$ cat src/rtl/wb_stage_if.sv
// wb_stage_if: bundles the MEM-side inputs and the register-heap / forwarding
// outputs of the writeback stage. The master modport is the upstream pipeline
// together with the heap and forwarding consumers. The slave modport is the stage.
//
// Handshake: in_valid qualifies in_reg_write/in_mem_to_reg/in_dest/in_alu_result/
// in_mem_data and is sampled only on a rising edge where stall=0 and flush=0.
// stall is the only back-pressure, and flush beats stall.
// EN_WRITE_REG=0 means the heap writes w_reg/w_data on the next falling edge.
// fwd_valid qualifies fwd_reg/fwd_data.
interface wb_stage_if #(
    parameter int REG_WIDTH = 4
);
    logic                 stall;
    logic                 flush;
    logic                 in_valid;
    logic                 in_reg_write;
    logic                 in_mem_to_reg;
    logic [REG_WIDTH-1:0] in_dest;
    logic [15:0]          in_alu_result;
    logic [15:0]          in_mem_data;

    logic                 EN_WRITE_REG;
    logic [REG_WIDTH-1:0] w_reg;
    logic [15:0]          w_data;
    logic                 fwd_valid;
    logic [REG_WIDTH-1:0] fwd_reg;
    logic [15:0]          fwd_data;

    modport master (
        output stall, flush, in_valid, in_reg_write, in_mem_to_reg,
               in_dest, in_alu_result, in_mem_data,
        input  EN_WRITE_REG, w_reg, w_data, fwd_valid, fwd_reg, fwd_data
    );

    modport slave (
        input  stall, flush, in_valid, in_reg_write, in_mem_to_reg,
               in_dest, in_alu_result, in_mem_data,
        output EN_WRITE_REG, w_reg, w_data, fwd_valid, fwd_reg, fwd_data
    );
endinterface

$ cat src/rtl/wb_stage.sv
// wb_stage: MEM/WB pipeline register plus writeback mux for the 16-bit core.
// The stage loads on the rising edge of CLK. The register heap writes on the
// following falling edge, so the heap sees a stable write port for half a cycle.
// A stalled instruction is written only once. The done flag marks it as already
// retired, but it stays visible on the forwarding port.
// Optional build macro WB_RETIRE_CNT_EN adds the 16-bit retire_cnt output.
// retire_cnt counts the writes actually issued to the heap.
module wb_stage #(
    parameter int REG_WIDTH  = 4,
    parameter bit PROTECT_R0 = 1'b0
) (
    input  logic         CLK,
    input  logic         RST,
    wb_stage_if.slave    bus
`ifdef WB_RETIRE_CNT_EN
    ,
    output logic [15:0]  retire_cnt
`endif
);

    logic                 valid_q, valid_d;
    logic                 reg_write_q, reg_write_d;
    logic [REG_WIDTH-1:0] dest_q, dest_d;
    logic [15:0]          data_q, data_d;
    logic                 done_q, done_d;

    logic [15:0]          mux_data;
    logic                 r0_blocked;
    logic                 wr;

    // Writeback source select, ahead of the register for single-cycle latency.
    always_comb begin
        mux_data = bus.in_mem_to_reg ? bus.in_mem_data : bus.in_alu_result;
    end

    // Next-state: flush beats stall, and stall beats load.
    always_comb begin
        valid_d     = valid_q;
        reg_write_d = reg_write_q;
        dest_d      = dest_q;
        data_d      = data_q;
        done_d      = done_q;
        if (bus.flush) begin
            valid_d = 1'b0;
            done_d  = 1'b0;
        end else if (bus.stall) begin
            done_d = valid_q & reg_write_q;
        end else begin
            valid_d     = bus.in_valid;
            reg_write_d = bus.in_reg_write;
            dest_d      = bus.in_dest;
            data_d      = mux_data;
            done_d      = 1'b0;
        end
    end

    // Stage register with asynchronous clear.
    always_ff @(posedge CLK or posedge RST) begin
        if (RST) begin
            valid_q     <= 1'b0;
            reg_write_q <= 1'b0;
            dest_q      <= '0;
            data_q      <= '0;
            done_q      <= 1'b0;
        end else begin
            valid_q     <= valid_d;
            reg_write_q <= reg_write_d;
            dest_q      <= dest_d;
            data_q      <= data_d;
            done_q      <= done_d;
        end
    end

    // Heap write port and forwarding view, derived from the held state.
    // RST masks the write enable directly, so no heap write can slip in while
    // reset is asserted.
    always_comb begin
        r0_blocked       = PROTECT_R0 && (dest_q == '0);
        wr               = valid_q & reg_write_q & ~done_q & ~r0_blocked & ~RST;
        bus.EN_WRITE_REG = ~wr;
        bus.w_reg        = dest_q;
        bus.w_data       = data_q;
        bus.fwd_valid    = valid_q & reg_write_q & ~r0_blocked & ~RST;
        bus.fwd_reg      = dest_q;
        bus.fwd_data     = data_q;
    end

`ifdef WB_RETIRE_CNT_EN
    logic [15:0] cnt_q, cnt_d;

    // Retire count advances on every edge that closes a cycle with a heap write.
    always_comb begin
        cnt_d = cnt_q + {15'd0, wr};
    end

    // Retire counter register; it wraps naturally at 16 bits.
    always_ff @(posedge CLK or posedge RST) begin
        if (RST) begin
            cnt_q <= '0;
        end else begin
            cnt_q <= cnt_d;
        end
    end

    assign retire_cnt = cnt_q;
`endif

endmodule

$ cat src/flat_wrapper.sv
// flat-port wrapper written by rule: the top's interface ports become plain ports
module wb_stage_flat 
#(
    parameter int REG_WIDTH  = 4,
    parameter bit PROTECT_R0 = 1'b0
)
  (CLK, RST, bus_stall, bus_flush, bus_in_valid, bus_in_reg_write, bus_in_mem_to_reg, bus_in_dest, bus_in_alu_result, bus_in_mem_data, bus_EN_WRITE_REG, bus_w_reg, bus_w_data, bus_fwd_valid, bus_fwd_reg, bus_fwd_data);
  wb_stage_if #(.REG_WIDTH(REG_WIDTH)) bus_i ();
  input  logic CLK;
  input  logic RST;
  input wire logic [$bits(bus_i.stall)-1:0] bus_stall;
  input wire logic [$bits(bus_i.flush)-1:0] bus_flush;
  input wire logic [$bits(bus_i.in_valid)-1:0] bus_in_valid;
  input wire logic [$bits(bus_i.in_reg_write)-1:0] bus_in_reg_write;
  input wire logic [$bits(bus_i.in_mem_to_reg)-1:0] bus_in_mem_to_reg;
  input wire logic [$bits(bus_i.in_dest)-1:0] bus_in_dest;
  input wire logic [$bits(bus_i.in_alu_result)-1:0] bus_in_alu_result;
  input wire logic [$bits(bus_i.in_mem_data)-1:0] bus_in_mem_data;
  output wire logic [$bits(bus_i.EN_WRITE_REG)-1:0] bus_EN_WRITE_REG;
  output wire logic [$bits(bus_i.w_reg)-1:0] bus_w_reg;
  output wire logic [$bits(bus_i.w_data)-1:0] bus_w_data;
  output wire logic [$bits(bus_i.fwd_valid)-1:0] bus_fwd_valid;
  output wire logic [$bits(bus_i.fwd_reg)-1:0] bus_fwd_reg;
  output wire logic [$bits(bus_i.fwd_data)-1:0] bus_fwd_data;
  assign bus_i.stall = bus_stall;
  assign bus_i.flush = bus_flush;
  assign bus_i.in_valid = bus_in_valid;
  assign bus_i.in_reg_write = bus_in_reg_write;
  assign bus_i.in_mem_to_reg = bus_in_mem_to_reg;
  assign bus_i.in_dest = bus_in_dest;
  assign bus_i.in_alu_result = bus_in_alu_result;
  assign bus_i.in_mem_data = bus_in_mem_data;
  assign bus_EN_WRITE_REG = bus_i.EN_WRITE_REG;
  assign bus_w_reg = bus_i.w_reg;
  assign bus_w_data = bus_i.w_data;
  assign bus_fwd_valid = bus_i.fwd_valid;
  assign bus_fwd_reg = bus_i.fwd_reg;
  assign bus_fwd_data = bus_i.fwd_data;
  wb_stage #(.REG_WIDTH(REG_WIDTH), .PROTECT_R0(PROTECT_R0)) u_core (.CLK(CLK), .RST(RST), .bus(bus_i));
endmodule
$ cat config.mk
export PLATFORM = ihp-sg13g2
export DESIGN_NAME = wb_stage_flat
export DESIGN_NICKNAME = d
export VERILOG_FILES = /design/src/rtl/wb_stage_if.sv /design/src/rtl/wb_stage.sv /design/src/flat_wrapper.sv
export SDC_FILE = /design/constraint.sdc
export NUM_CORES = 1
export LEC_CHECK = 0
export BUFFER_PORTS_ARGS = -buffer_cell sg13g2_buf_4
export CAP_MARGIN = 20
export CORE_MARGIN = 25
export CORE_UTILIZATION = 40
export CTS_CLUSTER_DIAMETER = 60
export DETAILED_ROUTE_END_ITERATION = 16
export PLACE_DENSITY = 0.78
export SLEW_MARGIN = 10
export SYNTH_ARGS = -nofsm -noshare
export SYNTH_HDL_FRONTEND = slang
export SYNTH_SLANG_ARGS = --single-unit
$ cat constraint.sdc
create_clock -name CLK -period 0.81 [get_ports CLK]
set_clock_uncertainty 0.15 [all_clocks]
set_input_delay 0 -clock CLK [delete_from_list [all_inputs] [get_ports CLK]]
set_output_delay 0 -clock CLK [all_outputs]
set_load 0.005 [all_outputs]
After elaboration in Yosys (flattened, before gate mapping)
Index checks and enable logic that the tools add are counted.
- flip-flop bits (word level): 23
- input port bits: 43
- output and inout bits: 42
- logic and storage cells: 21
- equality and inequality tests: 1
- muxes and demuxes: 5
- bitwise gates (word level): 9
- reductions and logical operators: 1
- operators with widths (kind ; number):
    16-bit two-way mux ; 1
    1-bit inverter ; 5
    1-bit AND ; 4
    1-bit two-way mux ; 4
    2-bit by 1-bit inequality test with 1-bit output, second input constant ; 1
    2-bit AND reduction ; 1

Logic depth before layout (Yosys ltp)
Gate-level depths: netlist of run 1.
- depth in word-level cells: 4
- gate-level depth with buffers: 4
- gate-level depth less buffers: 2

Least setup slack after synthesis of run 1
OpenSTA, ideal clock, no wires.
- kind: input-to-reg
- start: input port bus_in_mem_to_reg
- end: register u_core.data_q[0] (netlist: u_core.bus.fwd_data[0])
- setup time: 122 ps
- arrival time: 378 ps
- required time: 538 ps
- slack: 161 ps
- cell stages on the path: 4
- buffers on the path: 2
- cell sequence: buf_16 > buf_16 > mux2_1 > mux2_1
- cells in the longest elaborated chain, start to end: 1
- RTL lines (element ; line ; source):
    from (decl) ; flat_wrapper.sv:15 ; input wire logic [$bits(bus_i.in_mem_to_reg)-1:0] bus_in_mem_to_reg;
    16-bit two-way mux ; wb_stage.sv:33 ; mux_data = bus.in_mem_to_reg ? bus.in_mem_data : bus.in_alu_result;
    to (signal assigned) ; wb_stage.sv:69 ; data_q <= data_d;
    to (decl) ; wb_stage.sv:24 ; logic [15:0] data_q, data_d;
No other way between the ends.
A chain may end at the register's enable or synchronous reset.

Worst setup path after layout of run 1
- start: register u_core.reg_write_q
- end: output port bus_EN_WRITE_REG
- cells in the longest elaborated chain, start to end: 4
- RTL lines (element ; line ; source):
    from (decl) ; wb_stage.sv:22 ; logic reg_write_q, reg_write_d;
    from (signal assigned) ; wb_stage.sv:67 ; reg_write_q <= reg_write_d;
    1-bit AND (3 in series) ; wb_stage.sv:79 ; wr = valid_q & reg_write_q & ~done_q & ~r0_blocked & ~RST;
    1-bit inverter ; wb_stage.sv:80 ; bus.EN_WRITE_REG = ~wr;
    to (decl) ; flat_wrapper.sv:19 ; output wire logic [$bits(bus_i.EN_WRITE_REG)-1:0] bus_EN_WRITE_REG;
No other way between the ends.

==> metrics.md, run 1 <==
| Metric | Value |
|---|---|
| Fillers | `207` |
| Full die area | `15300 um2` |
| Multi-input gate area | `758 um2` |
| Fraction of layout cells with a size suffix above 1 | `0.505` |
| CTS Buf Count | `5` |
| Reg2reg setup slack | `0.08 ns` |
| Synth Cell Area | `2180 um2` |
| ANT nets after route | `0` |
| DIE WIDTH | `124 um` |
| Status | `complete, but fails checks` |
| Root buf cell | `buf_4` |
| First-pass GRT wire length | `9.53 mm` |
| WL final | `6.60 mm` |
| Commonest cells in the netlist | `mux2_1, dfrbpq_1, buf_1, mux2_2` |
| Vias per cell | `4.95` |
| Tmin final | `0.801 ns` |
| Syn. warnings | `1` |
| Wire length per cell | `31.7 um` |
| Syn nets | `137` |
| Top-count cell post-synth | `mux2_1` |
| CTS clock-pin slew for the worst setup and hold paths | `0.04 ns` |
| Setup_tns | `0 ns` |
| IO buf count | `84` |
| Htree depth | `2` |
| Worst stage delay on the critical path | `0.19 ns` |
| Period utilization | `0.989` |
| RePlAce Congestion | `0.577` |
| Initial Util | `0.415` |
| # setup viols final | `0` |
| Max Slew Vio Count | `0` |
| Metal2 WL | `4.22 mm` |
| Tapcells inserted | `0` |
| Synth area leader | `dfrbpq_1` |
| CP max stage cell | `dfrbpq_2` |
| Worst hold path class | `in -> reg` |
| Total gr overflow | `0` |
| Cell Rows | `19` |
| Max_slew headroom | `0.928` |
| CP cell instances | `nand2_2 > or3_1 > buf_4` |
| Initial antenna violation count | `0` |
| Fmax | `1250 MHz` |
| Least-Margin Pin Slew | `0.181 ns` |
| Fin cells | `208` |
| Max FFs per register | `16` |
| Placed insts | `163` |
| Vias in the first global route | `1153` |
| Routed wl Metal3 | `2.35 mm` |
| Worst-Skew Late Latency | `0.18 ns` |
| Distinct cell type count after synthesis | `14` |
| Max-fanout violation count | `0` |
| Power per cell area | `810 nW/um2` |
| Seq/Total Area, Yosys | `0.518` |
| Violated checks | `hold timing` |
| Number of max-cap violations | `0` |
| Clock Sinks | `23` |
| DRT iter0 DRCs | `31` |
| Net count reported at finish | `252` |
| Total number of vias | `1030` |
| Post-DP HPWL | `5.07 mm` |
| CP arrival | `0.65 ns` |
| Antenna Cells | `0` |
| Cell count after synthesis | `94` |
| Register area | `1130 um2` |
| Pre-antenna DRT Iters | `4` |
| Max clock buf depth | `2` |
| Endpoint type of the worst setup path | `output pin` |
| Ys flop type | `dfrbpq_1` |
| Hold Slack | `-0.201 ns` |
| Lkg Pwr | `132 nW` |
| Core ar. | `5240 um2` |
| Largest net degree at the start of global routing | `9` |
| Main area contributors after synthesis | `dfrbpq_1, mux2_1, buf_1` |
| Crit path max fanout | `3` |
| # hold bufs at CTS | `35` |
| Gr usage total | `0.0579` |
| Unrepaired setup endpoints after global routing | `yes` |
| CP Launch Type | `register` |
| Worst EP required | `0.66 ns` |
| Metal4 WL | `18 um` |
| VDD IR max | `9030 uV` |
| DRC | `0` |
| Yosys top cell area share | `0.518` |
| Layout Area Growth over Synthesis | `79.5%` |
| Die height | `124 um` |
| Syn avg cell area | `23.1 um2` |
| CTS tree | `built` |
| Final Hold Viols | `3` |
| Crit path kind | `reg -> out` |
| IO Pins | `85` |
| Register bit total from synthesis | `23` |
worst max-delay path, delay by kind of cell, from the launching register on:
| family | cells | cell delay [ns] |
|---|---|---|
| buf+inv | 1 | 0.08 |
| flops | 1 | 0.19 |
| simple gates | 2 | 0.19 |
cell families (layout without fill, tap and decap cells):
family / Yosys count / count (layout) / share of synthesized area
muxes: 37 / 37 / 0.314
buffers and inverters: 26 / 140 / 0.135
DFF: 23 / 23 / 0.518
and+or+nand+nor: 7 / 7 / 0.0292
AOI/OAI and AO/OA: 1 / 1 / 0.00417
through the flow:
step	power [W]	instance area, um2	util	hold slack, ns	setup slack (ns)
6_report	0.00316	3900	0.745	-0.201	0.00913
3_3_place_gp	0.00259	3220	0.614	-0.0121	0.0361
5_1_grt	0.00328	3900	0.745	-0.209	-0.0270
2_1_floorplan	0.00209	2180	-	-0.123	0.0633
4_1_cts	0.00317	3900	0.744	-0.205	0.00452
3_5_place_dp	0.00260	3220	0.614	-0.00673	0.0138
power by group:
part	total, W	internal (W)	switching, W
Sequential	0.00183	0.00173	0.0000989
Combinational	0.000870	0.000635	0.000235
Clock	0.000462	0.000231	0.000231
Total	0.00316	0.00260	0.000565
timing repair:
action                                 in CTS  in global routing
setup endpoints to repair                   1                  1
resized for setup                           3                  0
pin swaps                                   1                  1
setup buffers                               3                  1
endpoints found under the hold margin      23                  3
final cells by class:
type	count	share of cell area
repair buffers	132	0.493
flip-flops and latches	23	0.289
multi-input cells	45	0.194
clock buffers	5	0.0186
inverters	2	0.00279
clock inverters	1	0.00139
final timing paths:
| check | start | end | cells past startpoint |
|---|---|---|---|
| max | u_core.reg_write_q$_DFFE_PP0P_ | bus_EN_WRITE_REG | 3 |
| min in group asynchronous | RST | u_core.bus.fwd_data[13]$_DFFE_PP0P_ | 2 |
| min reg2reg | u_core.bus.fwd_data[1]$_DFFE_PP0P_ | u_core.bus.fwd_data[1]$_DFFE_PP0P_ | 1 |
| min | bus_flush | u_core.valid_q$_DFFE_PP0P_ | 2 |
| max reg2reg | u_core.reg_write_q$_DFFE_PP0P_ | u_core.done_q$_DFF_PP0_ | 4 |
| max in group asynchronous | RST | u_core.bus.fwd_data[6]$_DFFE_PP0P_ | 3 |
placed cells by master (no fill, tap or decap), types with 2 or more instances in the layout:
| master | netlist | final |
|---|---|---|
| buf_4 | 0 | 92 |
| dlygate4sd3_1 | 0 | 35 |
| mux2_1 | 31 | 31 |
| dfrbpq_1 | 23 | 21 |
| buf_1 | 20 | 7 |
| mux2_2 | 6 | 6 |
| inv_1 | 2 | 3 |
| buf_2 | 0 | 2 |
| dfrbpq_2 | 0 | 2 |
layer usage:
| metal | up-vias | share of wire | global-route usage |
|---|---|---|---|
| Metal3 | 7 | 0.36 | 0.0734 |
| Metal4 | 2 | 0.0027 | 0 |
| Metal5 | - | 0.00091 | 0 |
| Metal2 | 471 | 0.64 | 0.170 |
| Metal1 | 550 | - | - |
Note: power is estimated with default switching activity, not from simulation.
==> run 2, diff against run 1 <==
--- a/config.mk
+++ b/config.mk
@@ -8,10 +8,11 @@
 export BUFFER_PORTS_ARGS = -buffer_cell sg13g2_buf_4
 export CAP_MARGIN = 20
 export CORE_MARGIN = 25
-export CORE_UTILIZATION = 40
+export CORE_UTILIZATION = 44
 export CTS_CLUSTER_DIAMETER = 60
 export DETAILED_ROUTE_END_ITERATION = 16
-export PLACE_DENSITY = 0.78
+export PLACE_DENSITY = 0.81
+export SETUP_SLACK_MARGIN = 0.3
 export SLEW_MARGIN = 10
 export SYNTH_ARGS = -nofsm -noshare
 export SYNTH_HDL_FRONTEND = slang
==> constraint.sdc (replaced) <==
create_clock -name CLK -period 0.8 [get_ports CLK]
set_clock_uncertainty 0.15 [all_clocks]
set_input_delay 0 -clock CLK [delete_from_list [all_inputs] [get_ports CLK]]
set_output_delay 0 -clock CLK [all_outputs]
set_load 0.005 [all_outputs]
==> run 2 against run 1 <==
The run ends with hold timing, setup timing unresolved; critical endpoint is now bus_fwd_valid; largest power group unchanged; critical path depth rose by 1; register-to-register slack barely moved; global-route usage rose by 0.17 points.
==> metrics.md, run 2 (synthesized netlist as in run 1, its figures left out) <==
| Metric | Value |
|---|---|
| Status | `complete, but fails checks` |
| Violated checks | `hold timing, setup timing` |
| Worst path top cell family by delay | `flip-flops` |
| Lkg Pwr | `110 nW (-17%)` |
| Routed wl Metal3 | `1.90 mm (-19%)` |
| First-pass GRT wire length | `8.68 mm (-8.9%)` |
| RePlAce Congestion | `0.540 (-6.4%)` |
| WL final | `6.44 mm (-2.4%)` |
| IO buf count | `84 (unchanged)` |
| Antenna Cells | `0 (unchanged)` |
| CP max stage cell | `dfrbpq_2` |
| Number of max-cap violations | `0 (unchanged)` |
| Period utilization | `1.06` |
| Cell Rows | `18 (-1)` |
| Most common cell after layout, fill and taps aside | `buf_4` |
| Fin cells | `179 (-14%)` |
| Largest net degree at the start of global routing | `9 (unchanged)` |
| Clock Sinks | `23 (unchanged)` |
| Tmin final | `0.845 ns` |
| Root buf cell | `buf_4` |
| Setup WS post-layout | `-0.0447 ns (-0.0539 ns)` |
| Full die area | `14500 um2 (-5.5%)` |
| CTS clock-pin slew for the worst setup and hold paths | `0.05 ns (about the same)` |
| CP arrival | `0.69 ns (+0.04 ns)` |
| Max clock buf depth | `2 (unchanged)` |
| DIE WIDTH | `120 um (-2.8%)` |
| Initial antenna violation count | `0 (unchanged)` |
| CTS tree | `built` |
| Hold Slack | `-0.237 ns (-0.0360 ns)` |
| Final Hold Viols | `26 (+23)` |
| Layout Area Growth over Synthesis | `78.3%` |
| Crit path max fanout | `3 (unchanged)` |
| CP cell instances | `nand2_2 > buf_1 > nor2_2 > buf_4` |
| Die height | `120 um (-2.8%)` |
| Unrepaired setup endpoints after global routing | `yes` |
| Placed insts | `164 (+0.61%)` |
| Total gr overflow | `0 (unchanged)` |
| Setup_tns | `-0.0705 ns (-0.0705 ns)` |
| VDD IR max | `9270 uV (+2.6%)` |
| CP Launch Type | `register` |
| Pre-antenna DRT Iters | `4 (unchanged)` |
| CP Buf/Inv Count | `2 (+1)` |
| Fraction of layout cells with a size suffix above 1 | `0.760 (+0.255)` |
| Worst EP required | `0.65 ns (about the same)` |
| Core ar. | `4740 um2 (-9.6%)` |
| Net count reported at finish | `223 (-12%)` |
| Worst stage delay on the critical path | `0.20 ns (about the same)` |
| Total number of vias | `956 (-7.2%)` |
| Max-fanout violation count | `0 (unchanged)` |
| Wire length per cell | `36.0 um (+13%)` |
| # setup viols final | `2 (+2)` |
| Initial Util | `0.459 (+0.0442)` |
| Reg2reg setup slack | `0.07 ns (about the same)` |
| Most frequent cells in the layout | `buf_4, buf_8, mux2_1` |
| DRT iter0 DRCs | `50 (+61%)` |
| ANT nets after route | `0 (unchanged)` |
| Placed cell area | `3240 um2 (+0.68%)` |
| Least-Margin Pin Slew | `0.146 ns (-0.0356 ns)` |
| Gr usage total | `0.0596 (+0.00170)` |
| Worst-Skew Late Latency | `0.19 ns (about the same)` |
| IO Pins | `85 (unchanged)` |
| Metal4 WL | `20 um (+11%)` |
| Max FFs per register | `16 (unchanged)` |
| Crit path kind | `reg -> out` |
| Endpoint type of the worst setup path | `output pin` |
| Power per cell area | `911 nW/um2 (+12%)` |
| Max_slew headroom | `0.942 (+0.0142)` |
| Vias per cell | `5.34 (+7.9%)` |
| Post-DP HPWL | `5.20 mm (+2.6%)` |
| Metal2 WL | `4.51 mm (+6.9%)` |
| Fmax | `1180 MHz` |
| Max Slew Vio Count | `0 (unchanged)` |
| Final core occ | `0.819 (+0.0740)` |
| Vias in the first global route | `1047 (-9.2%)` |
| DRC | `0 (unchanged)` |
| Tapcells inserted | `0 (unchanged)` |
| Worst hold path class | `in -> reg` |
| Final instance area | `3880 um2 (-0.65%)` |
| CTS Buf Count | `5 (unchanged)` |
| Htree depth | `2 (unchanged)` |
## run 2: cell types whose count changed in the layout (fill, tap and decap cells not counted), moves of 6 or more
| cell | delta |
|---|---|
| buf_4 | -45 |
| buf_8 | +44 |
| dlygate4sd3_1 | -35 |
| dfrbpq_1 | -20 |
| dfrbpq_2 | +20 |
| buf_2 | +6 |
## run 2: cell type report
type / count / area (um2)
flip-flops and latches: 23 / 1170
inverters: 2 / 16.3
multi-input cells: 45 / 778
clock inverters: 1 / 5.44
repair buffers: 103 / 1840
clock buffers: 5 / 72.6
fillers: 157 / 856
## run 2: final timing paths
check / startpoint / to / depth (start not counted)
min in group asynchronous: RST / u_core.reg_write_q$_DFFE_PP0P_ / 2
worst min register to register: u_core.reg_write_q$_DFFE_PP0P_ / u_core.reg_write_q$_DFFE_PP0P_ / 1
max in group asynchronous: RST / u_core.bus.fwd_data[3]$_DFFE_PP0P_ / 3
worst max register to register: u_core.reg_write_q$_DFFE_PP0P_ / u_core.done_q$_DFF_PP0_ / 4
worst min-delay path: bus_flush / u_core.valid_q$_DFFE_PP0P_ / 2
worst max-delay path: u_core.reg_write_q$_DFFE_PP0P_ / bus_fwd_valid / 4
## run 2: stage by stage
stage	setup WS (ns)	total power [W]
2_1_floorplan	0.151	0.00212
3_3_place_gp	0.0207	0.00262
3_5_place_dp	-0.00671	0.00264
4_1_cts	-0.0228	0.00343
5_1_grt	-0.107	0.00368
6_report	-0.0447	0.00353
## run 2: timing repair
action                                 CTS  global route
setup endpoints to repair               65            65
pin swaps                                1             1
endpoints found under the hold margin   26            26
gates resized for setup                 58            20
setup buffers                            4             5
## run 2: per-layer routing
layer   GRT usage  vias up  share of wire
Metal2      0.191      460           0.70
Metal5          0        -              0
Metal3     0.0631        4           0.30
Metal1          -      492              -
Metal4          0        0         0.0031
## run 2: where the power goes
part | total [W] | internal, W | switching [W]
clock | 0.000469 | 0.000234 | 0.000235
combinational | 0.00111 | 0.000883 | 0.000229
sequential | 0.00195 | 0.00180 | 0.000155
total | 0.00353 | 0.00291 | 0.000619
==> run 3, diff against run 2 <==
==> constraint.sdc (replaced) <==
create_clock -name CLK -period 0.8 [get_ports CLK]
set_clock_uncertainty 0.15 [all_clocks]
set_input_delay 0.16 -clock CLK [delete_from_list [all_inputs] [get_ports CLK]]
set_output_delay 0.16 -clock CLK [all_outputs]
set_load 0.005 [all_outputs]
==> run 3 against run 2 <==
The flow finishes with violations (setup timing); final cell count rose by 14%; sequential power about the same; count of clock-buffer cells in the layout did not move; largest power group unchanged; cell area up 14%; die area is the same; fmax shrank 18%; non-clock buffer count grew 25; register-to-register slack got worse by 0.13 ns; hold slack gained 0.24 ns; critical path depth fell by 1; global-route usage rose by 1.4 points.
==> metrics.md, run 3 (synthesized netlist as in run 1, its figures left out) <==
| Metric | Value |
|---|---|
| Gr usage total | `0.0737 (+0.0142)` |
| RePlAce Congestion | `0.580 (+7.4%)` |
| Wire length per cell | `41.4 um (+15%)` |
| IO Pins | `85 (unchanged)` |
| Fin cells | `204 (+14%)` |
| First-pass GRT wire length | `10.8 mm (+25%)` |
| Total number of vias | `1152 (+21%)` |
| Initial Util | `0.459 (unchanged)` |
| DRC | `0 (unchanged)` |
| Max clock buf depth | `2 (unchanged)` |
| ANT nets after route | `0 (unchanged)` |
| CTS tree | `built` |
| Lkg Pwr | `96.9 nW (-12%)` |
| Endpoint type of the worst setup path | `output pin` |
| Pre-antenna DRT Iters | `4 (unchanged)` |
| Fraction of layout cells with a size suffix above 1 | `0.681 (-0.0784)` |
| CTS clock-pin slew for the worst setup and hold paths | `0.05 ns (about the same)` |
| Fmax | `969 MHz (-18%)` |
| Total power | `0.00377 W (+6.8%)` |
| Reg2reg setup slack | `-0.06 ns (-0.13 ns)` |
| Most frequent cells in the layout | `buf_4, buf_8, mux2_1` |
| Multi-input gate area | `778 um2 (unchanged)` |
| Layout Area Growth over Synthesis | `104%` |
| CP Launch Type | `register` |
| Setup WS post-layout | `-0.232 ns (-0.188 ns)` |
| Power per cell area | `852 nW/um2 (-6.5%)` |
| Largest net degree at the start of global routing | `9 (unchanged)` |
| Register area | `1160 um2 (-0.16%)` |
| WL final | `8.44 mm (+31%)` |
| Unrepaired setup endpoints after global routing | `yes` |
| Initial antenna violation count | `0 (unchanged)` |
| IO buf count | `84 (unchanged)` |
| Vias in the first global route | `1190 (+14%)` |
| Least-Margin Pin Slew | `0.102 ns (-0.0435 ns)` |
| CTS Buf Count | `5 (unchanged)` |
| Status | `complete, but fails checks` |
| Worst hold path class | `in -> reg` |
| Root buf cell | `buf_4` |
| VDD IR max | `5290 uV (-43%)` |
| Violated checks | `setup timing` |
| Place WS | `-0.138 ns (-0.131 ns)` |
| Htree depth | `2 (unchanged)` |
| Worst-Skew Late Latency | `0.19 ns (about the same)` |
| Max_slew headroom | `0.959 (+0.0173)` |
| Placed insts | `170 (+3.7%)` |
| Vias per cell | `5.65 (+5.7%)` |
| Number of max-cap violations | `0 (unchanged)` |
| DRT iter0 DRCs | `43 (-14%)` |
| Period utilization | `1.29 (+0.234)` |
| Max-fanout violation count | `0 (unchanged)` |
| DIE WIDTH | `120 um (unchanged)` |
| Full die area | `14500 um2 (unchanged)` |
| Final Hold Viols | `0 (-100%)` |
| Tmin final | `1.03 ns (+0.188 ns)` |
| Tapcells inserted | `0 (unchanged)` |
| Worst EP required | `0.49 ns (-0.16 ns)` |
| Clock Sinks | `23 (unchanged)` |
| Max FFs per register | `16 (unchanged)` |
| # setup viols final | `39 (+37)` |
| Crit path max fanout | `2 (-1)` |
| # hold bufs at CTS | `0` |
| Total gr overflow | `0 (unchanged)` |
| Max Slew Vio Count | `0 (unchanged)` |
| Fillers | `87 (-45%)` |
| Net count reported at finish | `248 (+11%)` |
| Hold Slack | `0.00169 ns (+0.239 ns)` |
| Cell Rows | `18 (unchanged)` |
| Most common cell after layout, fill and taps aside | `buf_4` |
| Die height | `120 um (unchanged)` |
| Final core occ | `0.936 (+0.116)` |
| CP arrival | `0.72 ns (+0.03 ns)` |
| Antenna Cells | `0 (unchanged)` |
| Crit path kind | `reg -> out` |
| Post-DP HPWL | `5.15 mm (-0.87%)` |
| Core ar. | `4740 um2 (unchanged)` |
run 3: cell count changes in the layout (fill, tap and decap cells not counted), sizes merged:
| cell | before | now |
|---|---|---|
| buf | 108 | 133 |
run 3: area by class of cell:
cell class,instances,area share
repair buffers,128,0.535
multi-input cells,45,0.176
clock buffers,5,0.0164
flip-flops and latches,23,0.263
inverters,2,0.00901
clock inverters,1,0.00123
run 3: path summary, 6_finish.rpt:
check / start / end / cells after the start
hold / removal: bus_in_valid / u_core.valid_q$_DFFE_PP0P_ / 3
setup / recovery: u_core.reg_write_q$_DFFE_PP0P_ / bus_EN_WRITE_REG / 3
setup reg to reg: u_core.reg_write_q$_DFFE_PP0P_ / u_core.done_q$_DFF_PP0_ / 5
hold reg to reg: u_core.bus.fwd_data[8]$_DFFE_PP0P_ / u_core.bus.fwd_data[8]$_DFFE_PP0P_ / 1
min in group asynchronous: RST / u_core.bus.fwd_reg[2]$_DFFE_PP0P_ / 4
max in group asynchronous: RST / u_core.bus.fwd_data[14]$_DFFE_PP0P_ / 4
run 3: routing by layer:
metal / global-route usage / routed length [um] / vias to the layer above
Metal1: - / - / 541
Metal2: 0.210 / 5090 / 592
Metal3: 0.0985 / 3240 / 19
Metal4: 0 / 114 / 0
Metal5: 0 / 0 / -
run 3: stage by stage:
step | area [um2] | TNS, ns
after CTS | 4270 | -0.386
after global placement | 3400 | -1.97
after global routing | 4430 | -2.24
after detailed placement | 3400 | -2.16
after floorplan | 2200 | -0.0937
final | 4430 | -1.01
run 3: power by group:
| group | total (W) | internal [W] | switching, W |
|---|---|---|---|
| registers | 0.00196 | 0.00179 | 0.000166 |
| clock network | 0.000521 | 0.000235 | 0.000286 |
| logic | 0.00129 | 0.000989 | 0.000305 |
run 3: critical path, stage by stage (launching register included):
cell      delay (ns)
dfrbpq_2        0.20
nand2_2         0.06
or3_1           0.17
buf_4           0.09
run 3: what timing repair did:
| action | in CTS | in global routing |
|---|---|---|
| hold endpoints to repair | 0 | 2 |
| setup buffers | 17 | 11 |
| resized for setup | 80 | 10 |
| endpoints found under the setup margin | 84 | 65 |
| pin swaps | 3 | 3 |
